**src/rtl/stopwatch_ctrl.sv**
```systemverilog
// Stopwatch controller: edge-detected start/stop/lap/clr requests drive a
// four-state FSM (IDLE, RUN, PAUSE, SAT). A prescaler divides RUN cycles by
// TICK_DIV, and each prescaler wrap increments a saturating elapsed count.
// Lap captures are reported through a one-cycle lap_valid pulse.
// All outputs come straight from registers.
module stopwatch_ctrl #(
    parameter int WIDTH     = 8,
    parameter int TICK_DIV  = 4,
    parameter int MAX_COUNT = 255
) (
    input  logic             clk,
    input  logic             rst,
    input  logic             start,
    input  logic             stop,
    input  logic             lap,
    input  logic             clr,
    output logic [WIDTH-1:0] count,
    output logic [WIDTH-1:0] lap_time,
    output logic             lap_valid,
    output logic             running,
    output logic             ovf,
    output logic [1:0]       state
);

    // The prescaler needs at least one bit, even when TICK_DIV is 1.
    localparam int PW = (TICK_DIV > 1) ? $clog2(TICK_DIV) : 1;
    localparam logic [PW-1:0]    PRESC_LAST = PW'(TICK_DIV - 1);
    localparam logic [WIDTH-1:0] COUNT_MAX  = WIDTH'(MAX_COUNT);

    typedef enum logic [1:0] {
        ST_IDLE  = 2'b00,
        ST_RUN   = 2'b01,
        ST_PAUSE = 2'b10,
        ST_SAT   = 2'b11
    } state_e;

    state_e           state_q, state_d;
    logic [WIDTH-1:0] count_q, count_d;
    logic [PW-1:0]    presc_q, presc_d;
    logic [WIDTH-1:0] lap_time_q, lap_time_d;
    logic             lap_valid_q, lap_valid_d;
    logic             running_q, running_d;
    logic             ovf_q, ovf_d;

    // Previous-value registers used for press detection.
    logic start_prev_q;
    logic stop_prev_q;
    logic lap_prev_q;
    logic clr_prev_q;

    logic start_press_s;
    logic stop_press_s;
    logic lap_press_s;
    logic clr_press_s;
    logic tick_s;

    // A press is a 0->1 transition seen at this edge. Holding a level high
    // therefore produces only a single press.
    assign start_press_s = start & ~start_prev_q;
    assign stop_press_s  = stop  & ~stop_prev_q;
    assign lap_press_s   = lap   & ~lap_prev_q;
    assign clr_press_s   = clr   & ~clr_prev_q;

    // The prescaler wraps on this cycle. With TICK_DIV=1 this is always true.
    assign tick_s = (presc_q == PRESC_LAST);

    // Next-state logic: clr overrides everything, then per-state handling in
    // the order stop > start > lap, so an illegal higher press never masks
    // a legal lower one.
    always_comb begin
        state_d     = state_q;
        count_d     = count_q;
        presc_d     = presc_q;
        lap_time_d  = lap_time_q;
        lap_valid_d = 1'b0;

        if (clr_press_s) begin
            state_d    = ST_IDLE;
            count_d    = {WIDTH{1'b0}};
            presc_d    = {PW{1'b0}};
            lap_time_d = {WIDTH{1'b0}};
        end else begin
            case (state_q)
                ST_IDLE: begin
                    count_d = {WIDTH{1'b0}};
                    presc_d = {PW{1'b0}};
                    if (start_press_s) begin
                        state_d = ST_RUN;
                    end else begin
                        state_d = ST_IDLE;
                    end
                end

                ST_RUN: begin
                    if (stop_press_s) begin
                        // Freeze count and prescaler exactly as they are.
                        state_d = ST_PAUSE;
                    end else begin
                        if (lap_press_s) begin
                            lap_time_d  = count_q;
                            lap_valid_d = 1'b1;
                        end else begin
                            lap_valid_d = 1'b0;
                        end
                        if (tick_s) begin
                            presc_d = {PW{1'b0}};
                            if (count_q == COUNT_MAX) begin
                                // Saturate instead of wrapping.
                                state_d = ST_SAT;
                            end else begin
                                count_d = count_q + {{(WIDTH-1){1'b0}}, 1'b1};
                            end
                        end else begin
                            presc_d = presc_q + {{(PW-1){1'b0}}, 1'b1};
                        end
                    end
                end

                ST_PAUSE: begin
                    // Resume keeps the held prescaler phase. There is no
                    // increment on the resume edge itself.
                    if (start_press_s) begin
                        state_d = ST_RUN;
                    end else begin
                        state_d = ST_PAUSE;
                    end
                end

                ST_SAT: begin
                    count_d = COUNT_MAX;
                    if (lap_press_s) begin
                        lap_time_d  = COUNT_MAX;
                        lap_valid_d = 1'b1;
                    end else begin
                        lap_valid_d = 1'b0;
                    end
                end

                default: begin
                    state_d    = ST_IDLE;
                    count_d    = {WIDTH{1'b0}};
                    presc_d    = {PW{1'b0}};
                    lap_time_d = {WIDTH{1'b0}};
                end
            endcase
        end

        running_d = (state_d == ST_RUN);
        ovf_d     = (state_d == ST_SAT);
    end

    // State, datapath and previous-value registers, cleared asynchronously
    // by rst.
    always_ff @(posedge clk or posedge rst) begin
        if (rst) begin
            state_q      <= ST_IDLE;
            count_q      <= {WIDTH{1'b0}};
            presc_q      <= {PW{1'b0}};
            lap_time_q   <= {WIDTH{1'b0}};
            lap_valid_q  <= 1'b0;
            running_q    <= 1'b0;
            ovf_q        <= 1'b0;
            start_prev_q <= 1'b0;
            stop_prev_q  <= 1'b0;
            lap_prev_q   <= 1'b0;
            clr_prev_q   <= 1'b0;
        end else begin
            state_q      <= state_d;
            count_q      <= count_d;
            presc_q      <= presc_d;
            lap_time_q   <= lap_time_d;
            lap_valid_q  <= lap_valid_d;
            running_q    <= running_d;
            ovf_q        <= ovf_d;
            start_prev_q <= start;
            stop_prev_q  <= stop;
            lap_prev_q   <= lap;
            clr_prev_q   <= clr;
        end
    end

    assign count     = count_q;
    assign lap_time  = lap_time_q;
    assign lap_valid = lap_valid_q;
    assign running   = running_q;
    assign ovf       = ovf_q;
    assign state     = state_q;

endmodule

```
**config.mk**
```make
export PLATFORM = ihp-sg13g2
export DESIGN_NAME = stopwatch_ctrl
export DESIGN_NICKNAME = d
export VERILOG_FILES = /design/src/rtl/stopwatch_ctrl.sv
export SDC_FILE = /design/constraint.sdc
export NUM_CORES = 1
export LEC_CHECK = 0
export BUFFER_PORTS_ARGS = -buffer_cell sg13g2_buf_2
export CAP_MARGIN = 20
export CELL_PAD_IN_SITES_DETAIL_PLACEMENT = 0
export CELL_PAD_IN_SITES_GLOBAL_PLACEMENT = 1
export CORE_ASPECT_RATIO = 0.7
export CORE_UTILIZATION = 40
export CTS_CLUSTER_DIAMETER = 80
export DETAILED_ROUTE_END_ITERATION = 8
export PLACE_DENSITY_LB_ADDON = 0.05
export SYNTH_ARGS = -nofsm -noshare
export SYNTH_HDL_FRONTEND = slang
export SYNTH_SLANG_ARGS = --single-unit
export TNS_END_PERCENT = 10
```
**constraint.sdc**
```tcl
create_clock -name clk -period 1.4 [get_ports clk]
set_input_delay 0.21 -clock clk [delete_from_list [all_inputs] [get_ports clk]]
set_output_delay 0.21 -clock clk [all_outputs]
set_load 0.02 [all_outputs]
```
==> results.md, run 1 <==
Setup path:
- For the worst setup path, the data required time is 1490 ps.
- Of all nets on the critical path, the largest fanout is 8.
- The reg-to-reg setup timing slack is 200 ps.
- The critical path in this run is classified as reg -> reg.
- The launch point of the worst reg-to-reg path is count[0].
- The worst-case reg-to-reg path depth is 6.
- The launching element type of the critical path is a flip-flop.
- The worst flop-to-flop path endpoint is count[4].
- STA classifies the critical path endpoint as a flip-flop.
- The data arrival at the endpoint of the critical path is 1280 ps.

Global routing:
- Entering global routing, the biggest net connects 9 pins.
- The number of global-route vias before repair is 1201.
- The wire length of the first global-routing pass is 7610 microns.
- Global routing used 12.85% of the available Metal2 tracks.
- The layer flagged by global routing as most heavily used is Metal2.
- The global-route usage over all layers is 5.509%.
- The initial antenna violation count came to 0.
- The sum of overflow across all layers after global routing is 0.
- The Metal3 track utilization from global routing is 9.585%.
- The global-route Metal4 utilization is 0%.

Clock network:
- The source-to-sink clock delay at the later pin of the worst-skew pair is 200 ps.
- The number of hold buffers added after CTS was 0.
- The tree is rooted in a sg13g2_buf_4.
- The number of buffers added for setup after CTS is 0.
- The clock tree from TritonCTS is done.
- In this run the deepest clock path goes through 2 buffers.
- The number of gates resized after CTS was 0.
- The count of clock tree sinks is 27.
- The number of buffers inserted during clock tree synthesis is 5.
- After clock tree synthesis, the clock-pin slew on the worst setup and hold paths is 50 ps.
- The H-tree generated during clock tree synthesis spans 2 levels.

STA:
- Setup violations remaining at the end of the flow were counted as 0.
- Of the available clock period, the critical path in the final layout requires 85.37%.
- The worst clock skew is 4.077 ps.
- The normalized max-slew margin is 89.49%.
- The transition time of the tightest slew-check pin is 263.6 ps.
- The final max-slew violation count was 0.
- Summed over all failing endpoints, the final setup total negative slack is 0 ps.
- The count of endpoints failing hold in the final timing report is 0.
- The max-fanout violation count is 0.
- The worst path needs 1195 ps of the cycle, external delays included.
- Setup repair after global routing left no endpoint under its margin.
- The worst path meets setup with 204.8 ps of slack.
- The highest clock rate is 836.7 MHz.

Pwr:
- The analysis attributes to net switching a power of 333.4 uW.
- The power density over cell area is 611.2 nW/um^2.
- VDD sags by at most 3862 uV.
- The internal power of the cells totals 1.333 mW.
- The clock power share is 17.8%.
- Combinational logic burns 13.6% of the power.
- The switching share of total power is 20.00%.
- The part of the total power dissipated in sequential elements is 68.6%.
- The leakage power of the design is 188.7 nW.

Detailed routing:
- The number of DRC violations after detailed-routing iteration 0 is 103.
- The routed via count is 1166.
- Summed over all layers, the routed wires come to 4676 microns.
- In this run the remaining antenna-violating nets after routing total 0.
- In the routed design, unresolved DRC markers number 0.
- Before antenna repair, the detailed router went through 4 iterations.
- In the routed layout, each cell is associated on average with a via count of 6.337.
- After detailed routing, the average wire length per cell comes to 25.41 microns.

Synth:
- The dominant cell type by area after synthesis is sg13g2_dfrbpq_1.
- Synthesis produced 144 cells.
- By count the netlist is led by sg13g2_dfrbpq_1 (27), sg13g2_nor3_1 (19), sg13g2_nand2_1 (14).
- In the post-synthesis netlist, the biggest area contributors are sg13g2_dfrbpq_1 (55%), sg13g2_nor3_1 (7.2%), sg13g2_o21ai_1 (4.9%).
- Yosys instantiated no cell more often than sg13g2_dfrbpq_1.
- The total standard cell area after synthesis is 2399 sq um.
- In this run, synthesis produced a sequential element count of 27.
- The share of synthesized area occupied by flip-flops and latches is 55.15%.
- For this run, the number of Yosys warnings is 1.
- The number of nets handed over by synthesis was 150.
- The share of synthesized area in the top cell type comes to 55.15%.
- The average footprint of a synthesized cell is 16.66 sq um.
- For this run, the leading register cell type out of synthesis is sg13g2_dfrbpq_1.
- The count of distinct cell types in the synthesized netlist is 30.

Hold path:
- The worst hold path begins at start.
- The min-delay analysis places its worst path in the category in -> reg.
- Counting instances, the worst hold path has a depth of 1.
- The worst hold path terminates at start_prev_q.

Final layout:
- The ratio of cells with drive above 1 in the final layout is 20.65%.
- The number of antenna diodes in the final layout is 0.
- After the last flow step, the layout net total stands at 191.
- The layout-stage area growth over the synthesis result is 13.69%.
- The utilization after layout is 48.93%.

Run status:
- The flow ran to the end, and the final reports show no timing, DRC or antenna violations.

Placement:
- The count of input and output buffers is 26.
- At the end of routability-driven placement, the weighted congestion stood at 0.4733.
- The worst slack at placement is 234.2 ps.
- The post-DP HPWL is 3628 microns.

Die:
- In this run the horizontal extent of the chip is 127.6 microns.
- The initial utilization of the core area, before any placement, comes to 43.03%.
- The floorplan step defined a die boundary enclosing 12730 sq um.
- The initialized floorplan defines 16 standard-cell rows.
- Tap insertion was completed with 0 tapcells.
- In this run the vertical extent of the chip is 99.79 microns.
- The area of the core is 5574 sq um.
- The I/O pin count is 27.

Job:
- Across the run, the number of max-cap violations was 0.
==> power groups by stage <==
stage,clock [mW],sequential (mW),combinational [mW]
after detailed placement,0,1.16,0.227
final,0.296,1.14,0.227
after floorplan,0,1.18,0.130
after global routing,0.335,1.15,0.254
after CTS,0.310,1.14,0.228
after global placement,0,1.15,0.224
==> worst max-delay path, cell delays in order (launching register included) <==
cell and delay [ps]:
sg13g2_dfrbpq_1 260, sg13g2_nand3_1 230, sg13g2_nor3_1 210, sg13g2_nor4_2 80
sg13g2_buf_1 140, sg13g2_a21oi_1 100, sg13g2_o21ai_1 60
==> cell type report <==
type | instances | area (sq um)
clock buffer | 5 | 72.58
clock inverter | 1 | 5.443
timing repair buffer | 40 | 337.5
inverter | 11 | 61.69
sequential | 27 | 1323
fill | 334 | 2847
multi-input combinational | 100 | 927.2
==> through the flow <==
step                power (mW)  hold slack [ps]  area (sq um)  cells
floorplan                1.312            242.2          2399    144
detailed placement       1.385            307.2          2649    178
finish                   1.667            101.4          2727    184
global placement         1.379            304.8          2649    178
CTS                      1.681            94.83          2727    184
global route             1.737            85.18          2727    184
==> per-layer routing <==
layer / wire length, microns / part of all wire, % / vias up
Metal1: - / - / 601
Metal2: 2252 / 48 / 561
Metal3: 2410 / 52 / 4
Metal4: 14 / 0.30 / 0
Metal5: 0 / 0 / -
==> cells by family after synthesis <==
logic type / count (synthesis) / synth area share (%)
AND/OR/NAND/NOR: 71 / 26.55
AO/OA/AOI/OAI: 29 / 12.09
flip-flops: 27 / 55.15
buffers and inverters: 17 / 6.203
==> sequential cells by signal (all words and copies together), names as in the netlist, 2 cells and up <==
signal and cells:
count 8, lap_time 8, presc_q 2, state 2
==> cell usage in the layout, fill, tap and decap left out, types with 2 or more instances in the layout <==
master | synthesis | final
sg13g2_o21ai_1 | 13 | 13
sg13g2_nor3_1 | 19 | 19
sg13g2_a21oi_1 | 7 | 7
sg13g2_nor2_1 | 13 | 13
sg13g2_inv_1 | 10 | 11
sg13g2_and2_1 | 2 | 2
sg13g2_a221oi_1 | 2 | 2
sg13g2_buf_4 | 1 | 5
sg13g2_a22oi_1 | 6 | 6
sg13g2_nand2b_1 | 3 | 3
sg13g2_nand3_1 | 7 | 7
sg13g2_nand2_1 | 14 | 14
sg13g2_nor2b_1 | 2 | 2
sg13g2_dfrbpq_1 | 27 | 27
sg13g2_buf_2 | 2 | 26
sg13g2_buf_1 | 1 | 14
==> worst max path at each step <==
stage               startpoint       end  slack, ps  cells past startpoint
finish                count[0]  count[4]        200                      6
global route          count[0]  count[4]         80                      6
CTS                   count[0]  count[4]        220                      6
detailed placement    count[0]  count[4]        230                      6
global placement      state[1]  count[7]        300                      7
floorplan             count[0]  count[1]        350                      6
Note: power is estimated with default switching activity, not from simulation.
==> run 2: changes to the inputs <==
--- a/config.mk
+++ b/config.mk
@@ -5,15 +5,17 @@
 export SDC_FILE = /design/constraint.sdc
 export NUM_CORES = 1
 export LEC_CHECK = 0
+export ABC_AREA = 1
 export BUFFER_PORTS_ARGS = -buffer_cell sg13g2_buf_2
 export CAP_MARGIN = 20
 export CELL_PAD_IN_SITES_DETAIL_PLACEMENT = 0
 export CELL_PAD_IN_SITES_GLOBAL_PLACEMENT = 1
 export CORE_ASPECT_RATIO = 0.7
 export CORE_UTILIZATION = 40
+export CTS_BUF_LIST = sg13g2_buf_2
 export CTS_CLUSTER_DIAMETER = 80
 export DETAILED_ROUTE_END_ITERATION = 8
-export PLACE_DENSITY_LB_ADDON = 0.05
+export PLACE_DENSITY_LB_ADDON = 0.1
 export SYNTH_ARGS = -nofsm -noshare
 export SYNTH_HDL_FRONTEND = slang
 export SYNTH_SLANG_ARGS = --single-unit
==> results.md, run 2 <==
STA:
- Headroom to the max-slew limit came out at 89.40%.
- Setup repair after global routing left no endpoint under its margin.
- The clock period minus final worst setup slack is 1243 ps.
- The highest clock rate is 804.4 MHz.
- The period utilization is 88.80%.
- The max-fanout violation count is 0.
- At the pin with the least slew margin, the transition time is 265.9 ps.
- Setup violations remaining at the end of the flow were counted as 0.
- The count of endpoints failing hold in the final timing report is 0.
- The final total negative setup slack is 0 ps.
- The final max-slew violation count is 0.
- The worst clock skew is 10.15 ps.
- Across all hold checks on the routed design, the worst slack comes to 94.87 ps.

Synth:
- Among all flip-flop cells after synthesis, the most frequent one is sg13g2_dfrbpq_1.
- Sequential cells were found to cover 56.78% of the synthesized design area.
- Synthesis inferred 27 register bits.
- The total standard cell area after synthesis is 2330 sq um.
- The count of distinct cell types in the synthesized netlist is 19.
- The average footprint of a synthesized cell is 15.96 sq um.
- The top-area cell type share of the netlist area is 56.78%.
- Ranked by instance count, the synthesized netlist is headed by sg13g2_dfrbpq_1 (27), sg13g2_nand2_1 (22), sg13g2_o21ai_1 (22).
- By area the synthesized netlist is led by sg13g2_dfrbpq_1 (57%), sg13g2_o21ai_1 (8.6%), sg13g2_nand2_1 (6.9%).
- The most repeated cell in the gate-level netlist after synthesis is sg13g2_dfrbpq_1.
- The dominant cell type by area after synthesis is sg13g2_dfrbpq_1.
- The gate count after technology mapping is 146.
- For this run, the number of Yosys warnings is 1.
- The net count after synthesis is 152.

Die:
- The die covers 12480 sq um.
- During I/O placement, the number of pins put on the boundary was 27.
- The area of the core is 5487 sq um.
- The die is 126.2 microns wide.
- The initialized floorplan defines 16 standard-cell rows.
- The die outline height is 98.85 microns.
- Across the placement rows, the number of tap cells is 0.
- The starting utilization of the core area is 42.46%.

Setup path:
- The data required time at the worst endpoint is 1490 ps.
- The type of element capturing the critical path is a flip-flop.
- The data arrival at the endpoint of the critical path is 1330 ps.
- By instance count, the cell type seen most on the critical path is sg13g2_nand3_1.
- The maximum net fanout on the critical path is 5.
- For the worst flop-to-flop path, the logic depth is 8.
- The reg-to-reg setup timing slack is 160 ps.
- The startpoint identified for the worst register-to-register timing path is count[2].
- The start-to-end type of the worst setup path is reg -> reg.
- Traced cell by cell, the critical path runs through inv_8, nor3_2, nand3_1, nor2b_2, nand3_1, o21ai_1, inv_2, nor2_2.
- The stage delay of the slowest cell on the critical path is 310 ps.
- STA classifies the critical path startpoint as a flip-flop.
- The worst flop-to-flop path endpoint is ovf.
- The highest-delay cell along the critical path is sg13g2_dfrbpq_1.

Final layout:
- Fill cells in the final layout number 339.
- Summing all flip-flop and latch instances after layout gives 1325 sq um.
- Of the cells placed in the final design, the portion with a size suffix greater than 1 is 21.16%.
- The commonest non-fill, non-tap cell in the layout is sg13g2_buf_2.
- The library cells used most frequently in the layout, excluding fill and tap cells, are sg13g2_buf_2 (31), sg13g2_dfrbpq_1 (26), sg13g2_inv_1 (22), sg13g2_nand2_1 (22), sg13g2_o21ai_1 (22).
- For this run, the post-layout net count is 196.
- Summing all multi-input logic gate instances after layout gives 852.8 sq um.
- Compared with the post-synthesis result, the final layout area differs by 15.50%.
- The number of diodes is 0.

Clock network:
- After clock tree synthesis, the clock-pin slew on the worst setup and hold paths is 80 ps.
- The post-CTS resize count is 0.
- TritonCTS built the clock tree.
- The count of clock tree sinks is 27.
- The tree is rooted in a sg13g2_buf_2.
- The number of buffers added for setup after CTS is 0.
- Counting the buffers created by CTS gives 5.
- The source-to-sink clock delay at the later pin of the worst-skew pair is 210 ps.
- The count of H-tree levels built during CTS is 2.
- The count of hold-fix buffers inserted at cts is 0.
- The maximum buffer depth of the clock tree is 2.

Detailed routing:
- Using the TritonRoute via totals, the vias-per-cell ratio works out to 5.735.
- The routed design uses 2120 microns of Metal3 wire.
- For this run, design rule violations remaining after detail routing come to 0.
- The routed via count is 1084.
- After detailed routing, the average wire length per cell comes to 22.52 microns.
- The number of detailed-route iterations in the first pass is 4.
- The final routed wirelength across all metal layers is 4256 microns.
- The count of nets left with antenna violations once routing finished came out at 0.
- The Metal4 wire length is 9 microns.
- The detailed router finished its first iteration with 80 violations.
- In the final routing, the length of wire on Metal2 measures 2127 microns.

Placement:
- The post-DP HPWL is 3271 microns.
- In this run the tool buffered the top-level ports with 26 buffer cells.
- The placer's final routability congestion estimate is 0.4562.

Global routing:
- The total overflow left after global routing is 0.
- The maximum number of pins on one net before global-route repair is 9.
- The number of global-route vias before repair is 1191.
- The global-route usage over all layers is 5.041%.
- The initial antenna violation count is 0.
- The first global-routing pass estimated 6969 microns of wire.

Pwr:
- For this design the ratio of total power to cell area is 590.6 nW/um^2.
- For this design the static power due to leakage is 183.8 nW.
- The worst-case IR drop observed on VDD is 4237 uV.

Run status:
- The flow ran to the end, and the final reports show no timing, DRC or antenna violations.

Hold path:
- The worst hold path terminates at clr_prev_q.
- The worst hold path belongs to the class in -> reg.
- Along the worst hold path, the cell count comes to 1.
- The startpoint identified for the worst hold timing path is clr.

Job:
- The number of maximum-capacitance violations is 0.
[run 2: worst max-delay path by stage]
stage	start	to	slack, ps	depth (start not counted)
finish	count[2]	ovf	160	8
floorplan	count[2]	state[1]	170	9
detailed placement	count[0]	ovf	180	8
global placement	count[2]	ovf	180	8
CTS	count[0]	ovf	150	8
global route	count[2]	count[5]	30	8
[run 2: cell type report]
type / instances / area share [%]
clock buffer: 5 / 1.686
clock inverter: 1 / 0.2023
inverter: 23 / 5.192
multi-input combinational: 95 / 31.69
sequential: 27 / 49.22
timing repair buffer: 38 / 12.00
[run 2: kinds of logic after synthesis]
kind of cell | Yosys count | share of synthesized area [%]
and+or+nand+nor | 66 | 25.08
AOI/OAI and AO/OA | 28 | 10.90
buffers and inverters | 24 | 6.620
xor gates and xnor gates | 1 | 0.6231
DFF | 27 | 56.78
[run 2: stage by stage]
step / power (mW) / cells / util (%) / worst slack, ps / cell area [sq um]
floorplan: 1.299 / 146 / - / 166.4 / 2330
global placement: 1.380 / 183 / 48.08 / 183.7 / 2638
detailed placement: 1.382 / 183 / 48.08 / 182.8 / 2638
CTS: 1.594 / 189 / 49.01 / 146.8 / 2689
global route: 1.653 / 189 / 49.04 / 33.89 / 2691
finish: 1.589 / 189 / 49.04 / 156.8 / 2691
[run 2: worst max-delay path: cells and delay by family (launching register included)]
family	cells	cell delay, ps
simple gates	5	540
flops	1	310
compound gates	1	180
buf+inv	2	110
[run 2: metal layers]
layer,global-route usage [%],part of all wire (%),vias to the layer above
Metal1,-,-,589
Metal2,11.45,50,488
Metal3,9.013,50,7
Metal4,0,0.21,0
Metal5,0,0,-
[run 2: power breakdown]
part	internal, mW	switching (mW)
registers	1.11	0.0381
clock network	0.0743	0.155
logic	0.0746	0.134
==> run 3: changes to the inputs <==
--- a/config.mk
+++ b/config.mk
@@ -8,14 +8,11 @@
 export ABC_AREA = 1
 export BUFFER_PORTS_ARGS = -buffer_cell sg13g2_buf_2
 export CAP_MARGIN = 20
-export CELL_PAD_IN_SITES_DETAIL_PLACEMENT = 0
-export CELL_PAD_IN_SITES_GLOBAL_PLACEMENT = 1
 export CORE_ASPECT_RATIO = 0.7
 export CORE_UTILIZATION = 40
 export CTS_BUF_LIST = sg13g2_buf_2
 export CTS_CLUSTER_DIAMETER = 80
 export DETAILED_ROUTE_END_ITERATION = 8
-export PLACE_DENSITY_LB_ADDON = 0.1
 export SYNTH_ARGS = -nofsm -noshare
 export SYNTH_HDL_FRONTEND = slang
 export SYNTH_SLANG_ARGS = --single-unit
==> results.md, run 3 (synthesis gave the netlist of run 2 again) <==
Final layout:
- Registers take 1328 sq um.
- Once layout is complete, the cells apart from fillers number 188.
- Leaving out fill and tap cells, the most frequent cell in the layout is sg13g2_buf_2.
- The ratio of cells with drive above 1 in the final layout is 22.34%.
- In the final layout, the multi-input gates occupy 852.8 sq um.
- In the final design database the tool counted 195 nets.
- The number of diodes is 0.
- Fill cells in the final layout number 327.
- Leaving out fill and tap cells, the most frequent cells in the layout are sg13g2_buf_2 (31), sg13g2_dfrbpq_1 (24), sg13g2_inv_1 (22), sg13g2_nand2_1 (22), sg13g2_o21ai_1 (22).
- The summed area of non-filler cells in the final layout is 2687 sq um.
- From synthesis to final layout, the design area changed by 15.34%.

STA:
- The final max-slew violation count is 0.
- Summed over all failing endpoints, the final setup total negative slack is 0 ps.
- The clock period minus final worst setup slack is 1248 ps.
- The transition time of the tightest slew-check pin is 296.5 ps.
- The worst clock skew is 6.605 ps.
- The highest clock rate is 801.0 MHz.
- The period utilization is 89.17%.
- The count of endpoints failing hold in the final timing report is 0.
- The number of setup violations in the final report is 0.
- The max-fanout violation count was 0.
- Setup repair after global routing left no endpoint under its margin.
- Setup slack closes at 151.6 ps.
- The normalized max-slew margin is 88.17%.

Die:
- The starting utilization of the core area is 42.46%.
- The design received a total of 0 well taps at floorplan.
- The die covers 12480 sq um.
- Measured along the x axis, the die boundary spans 126.2 microns.
- The total area inside the core boundary comes to 5487 sq um.
- The floorplan row count is 16.
- The die is 98.85 microns tall.
- In this run the count of I/O pins placed on the die edge is 27.

Detailed routing:
- The number of DRC violations after detailed-routing iteration 0 is 99.
- The detail route stage leaves a number of antenna-violating nets equal to 0.
- The average routed wire per standard cell is 21.44 microns.
- The final layout contains routed wiring with a total length of 4031 microns.
- The routed via count is 1098.
- Dividing the detail-routed via count by the number of cells gives 5.840.
- The number of detailed-route iterations in the first pass is 4.
- The DRC violation count after routing is 0.

Placement:
- After legalization and detailed placement, the total HPWL measured 3230 microns.
- The count of input and output buffers is 26.
- The cell count after placement is 182.
- Prior to clock tree synthesis, the placed netlist has a worst setup slack of 156.0 ps.
- At the end of routability-driven placement, the weighted congestion stood at 0.4528.
- Summing all placed instances gives a cell area of 2631 sq um.

Global routing:
- The wire length of the first global-routing pass is 6638 microns.
- The global-route usage over all layers is 4.832%.
- Global routing finished with a remaining overflow of 0.
- The initial antenna violation count was 0.
- The number of global-route vias before repair is 1137.
- The maximum number of pins on one net before global-route repair is 9.

Setup path:
- The data required time at the worst endpoint is 1480 ps.
- Of all nets on the critical path, the largest fanout is 8.
- The worst setup path is captured at a flip-flop.
- The data arrival at the endpoint of the critical path is 1330 ps.
- By startpoint and endpoint, the worst setup path is classified as reg -> reg.
- The worst setup path is launched from a flip-flop.

Pwr:
- The largest vdd supply drop is 2500 uV.
- The power density over cell area is 587.0 nW/um^2.
- In this run the static leakage power is 185.8 nW.
- The total power after layout is 1.577 mW.

Clock network:
- The cell at the root of the clock tree is sg13g2_buf_2.
- The number of buffers added for setup after CTS is 0.
- For the worst-skew pair, the clock arrives at the later sink with an insertion delay of 210 ps.
- The number of buffers inserted during clock tree synthesis is 5.
- The count of clock tree sinks is 27.
- After clock tree synthesis, the clock-pin slew on the worst setup and hold paths is 70 ps.
- TritonCTS built the clock tree.
- CTS built an H-tree with a depth of 2.
- The maximum buffer depth of the clock tree is 2.

Job:
- The tool flagged a number of max-cap violations equal to 0.

Hold path:
- The min-delay analysis places its worst path in the category in -> reg.

Run status:
- The run finished with clean final reports.
## run 3: cell types whose count changed in the layout (fill, tap and decap cells not counted), sizes merged
cell	delta
buf	-1
## run 3: stage by stage
stage | utilization, % | hold WS [ps]
3_3_place_gp | 47.95 | 273.4
5_1_grt | 48.97 | 62.54
6_report | 48.97 | 87.76
3_5_place_dp | 47.95 | 279.5
4_1_cts | 48.88 | 82.56
2_1_floorplan | - | 242.2
## run 3: worst max-delay path, stage by stage, from the launching register on
cell,delay (ps)
sg13g2_dfrbpq_1,250
sg13g2_inv_1,60
sg13g2_nor3_2,100
sg13g2_nand3_1,130
sg13g2_nor2b_2,100
sg13g2_nand3_1,110
sg13g2_buf_1,150
sg13g2_nand2_2,100
sg13g2_nand3_1,80
sg13g2_nand2_1,50
## run 3: report_power, final
part / internal (mW) / switching, mW
combinational: 0.0719 / 0.130
clock: 0.0740 / 0.148
sequential: 1.12 / 0.0371
## run 3: area by class of cell
class | instances | area share, %
clock inverter | 1 | 0.2026
clock buffer | 5 | 1.688
sequential | 27 | 49.43
inverter | 23 | 5.199
timing repair buffer | 37 | 11.75
multi-input combinational | 95 | 31.74
## run 3: final timing paths
| kind | start | slack (ps) | end | cells after the start |
|---|---|---|---|---|
| max | count[3] | 150 | count[1] | 9 |
| min | stop | 90 | stop_prev_q | 1 |
| max reg2reg | count[3] | 150 | count[1] | 9 |
| min reg2reg | presc_q[1] | 300 | presc_q[1] | 2 |
| max in group asynchronous | rst | 780 | count[2] | 3 |
| min in group asynchronous | rst | 340 | stop_prev_q | 2 |
## run 3: what timing repair did
action                     in CTS  in global routing
setup endpoints to repair       0                  4
gates resized for setup         0                  3
hold buffers                    0                  0
## run 3: layer usage
| layer | vias to the layer above | wire, microns | track usage, % |
|---|---|---|---|
| Metal2 | 479 | 2113 | 12.16 |
| Metal5 | - | 9 | 0 |
| Metal4 | 2 | 61 | 0 |
| Metal1 | 591 | - | - |
| Metal3 | 26 | 1848 | 7.778 |
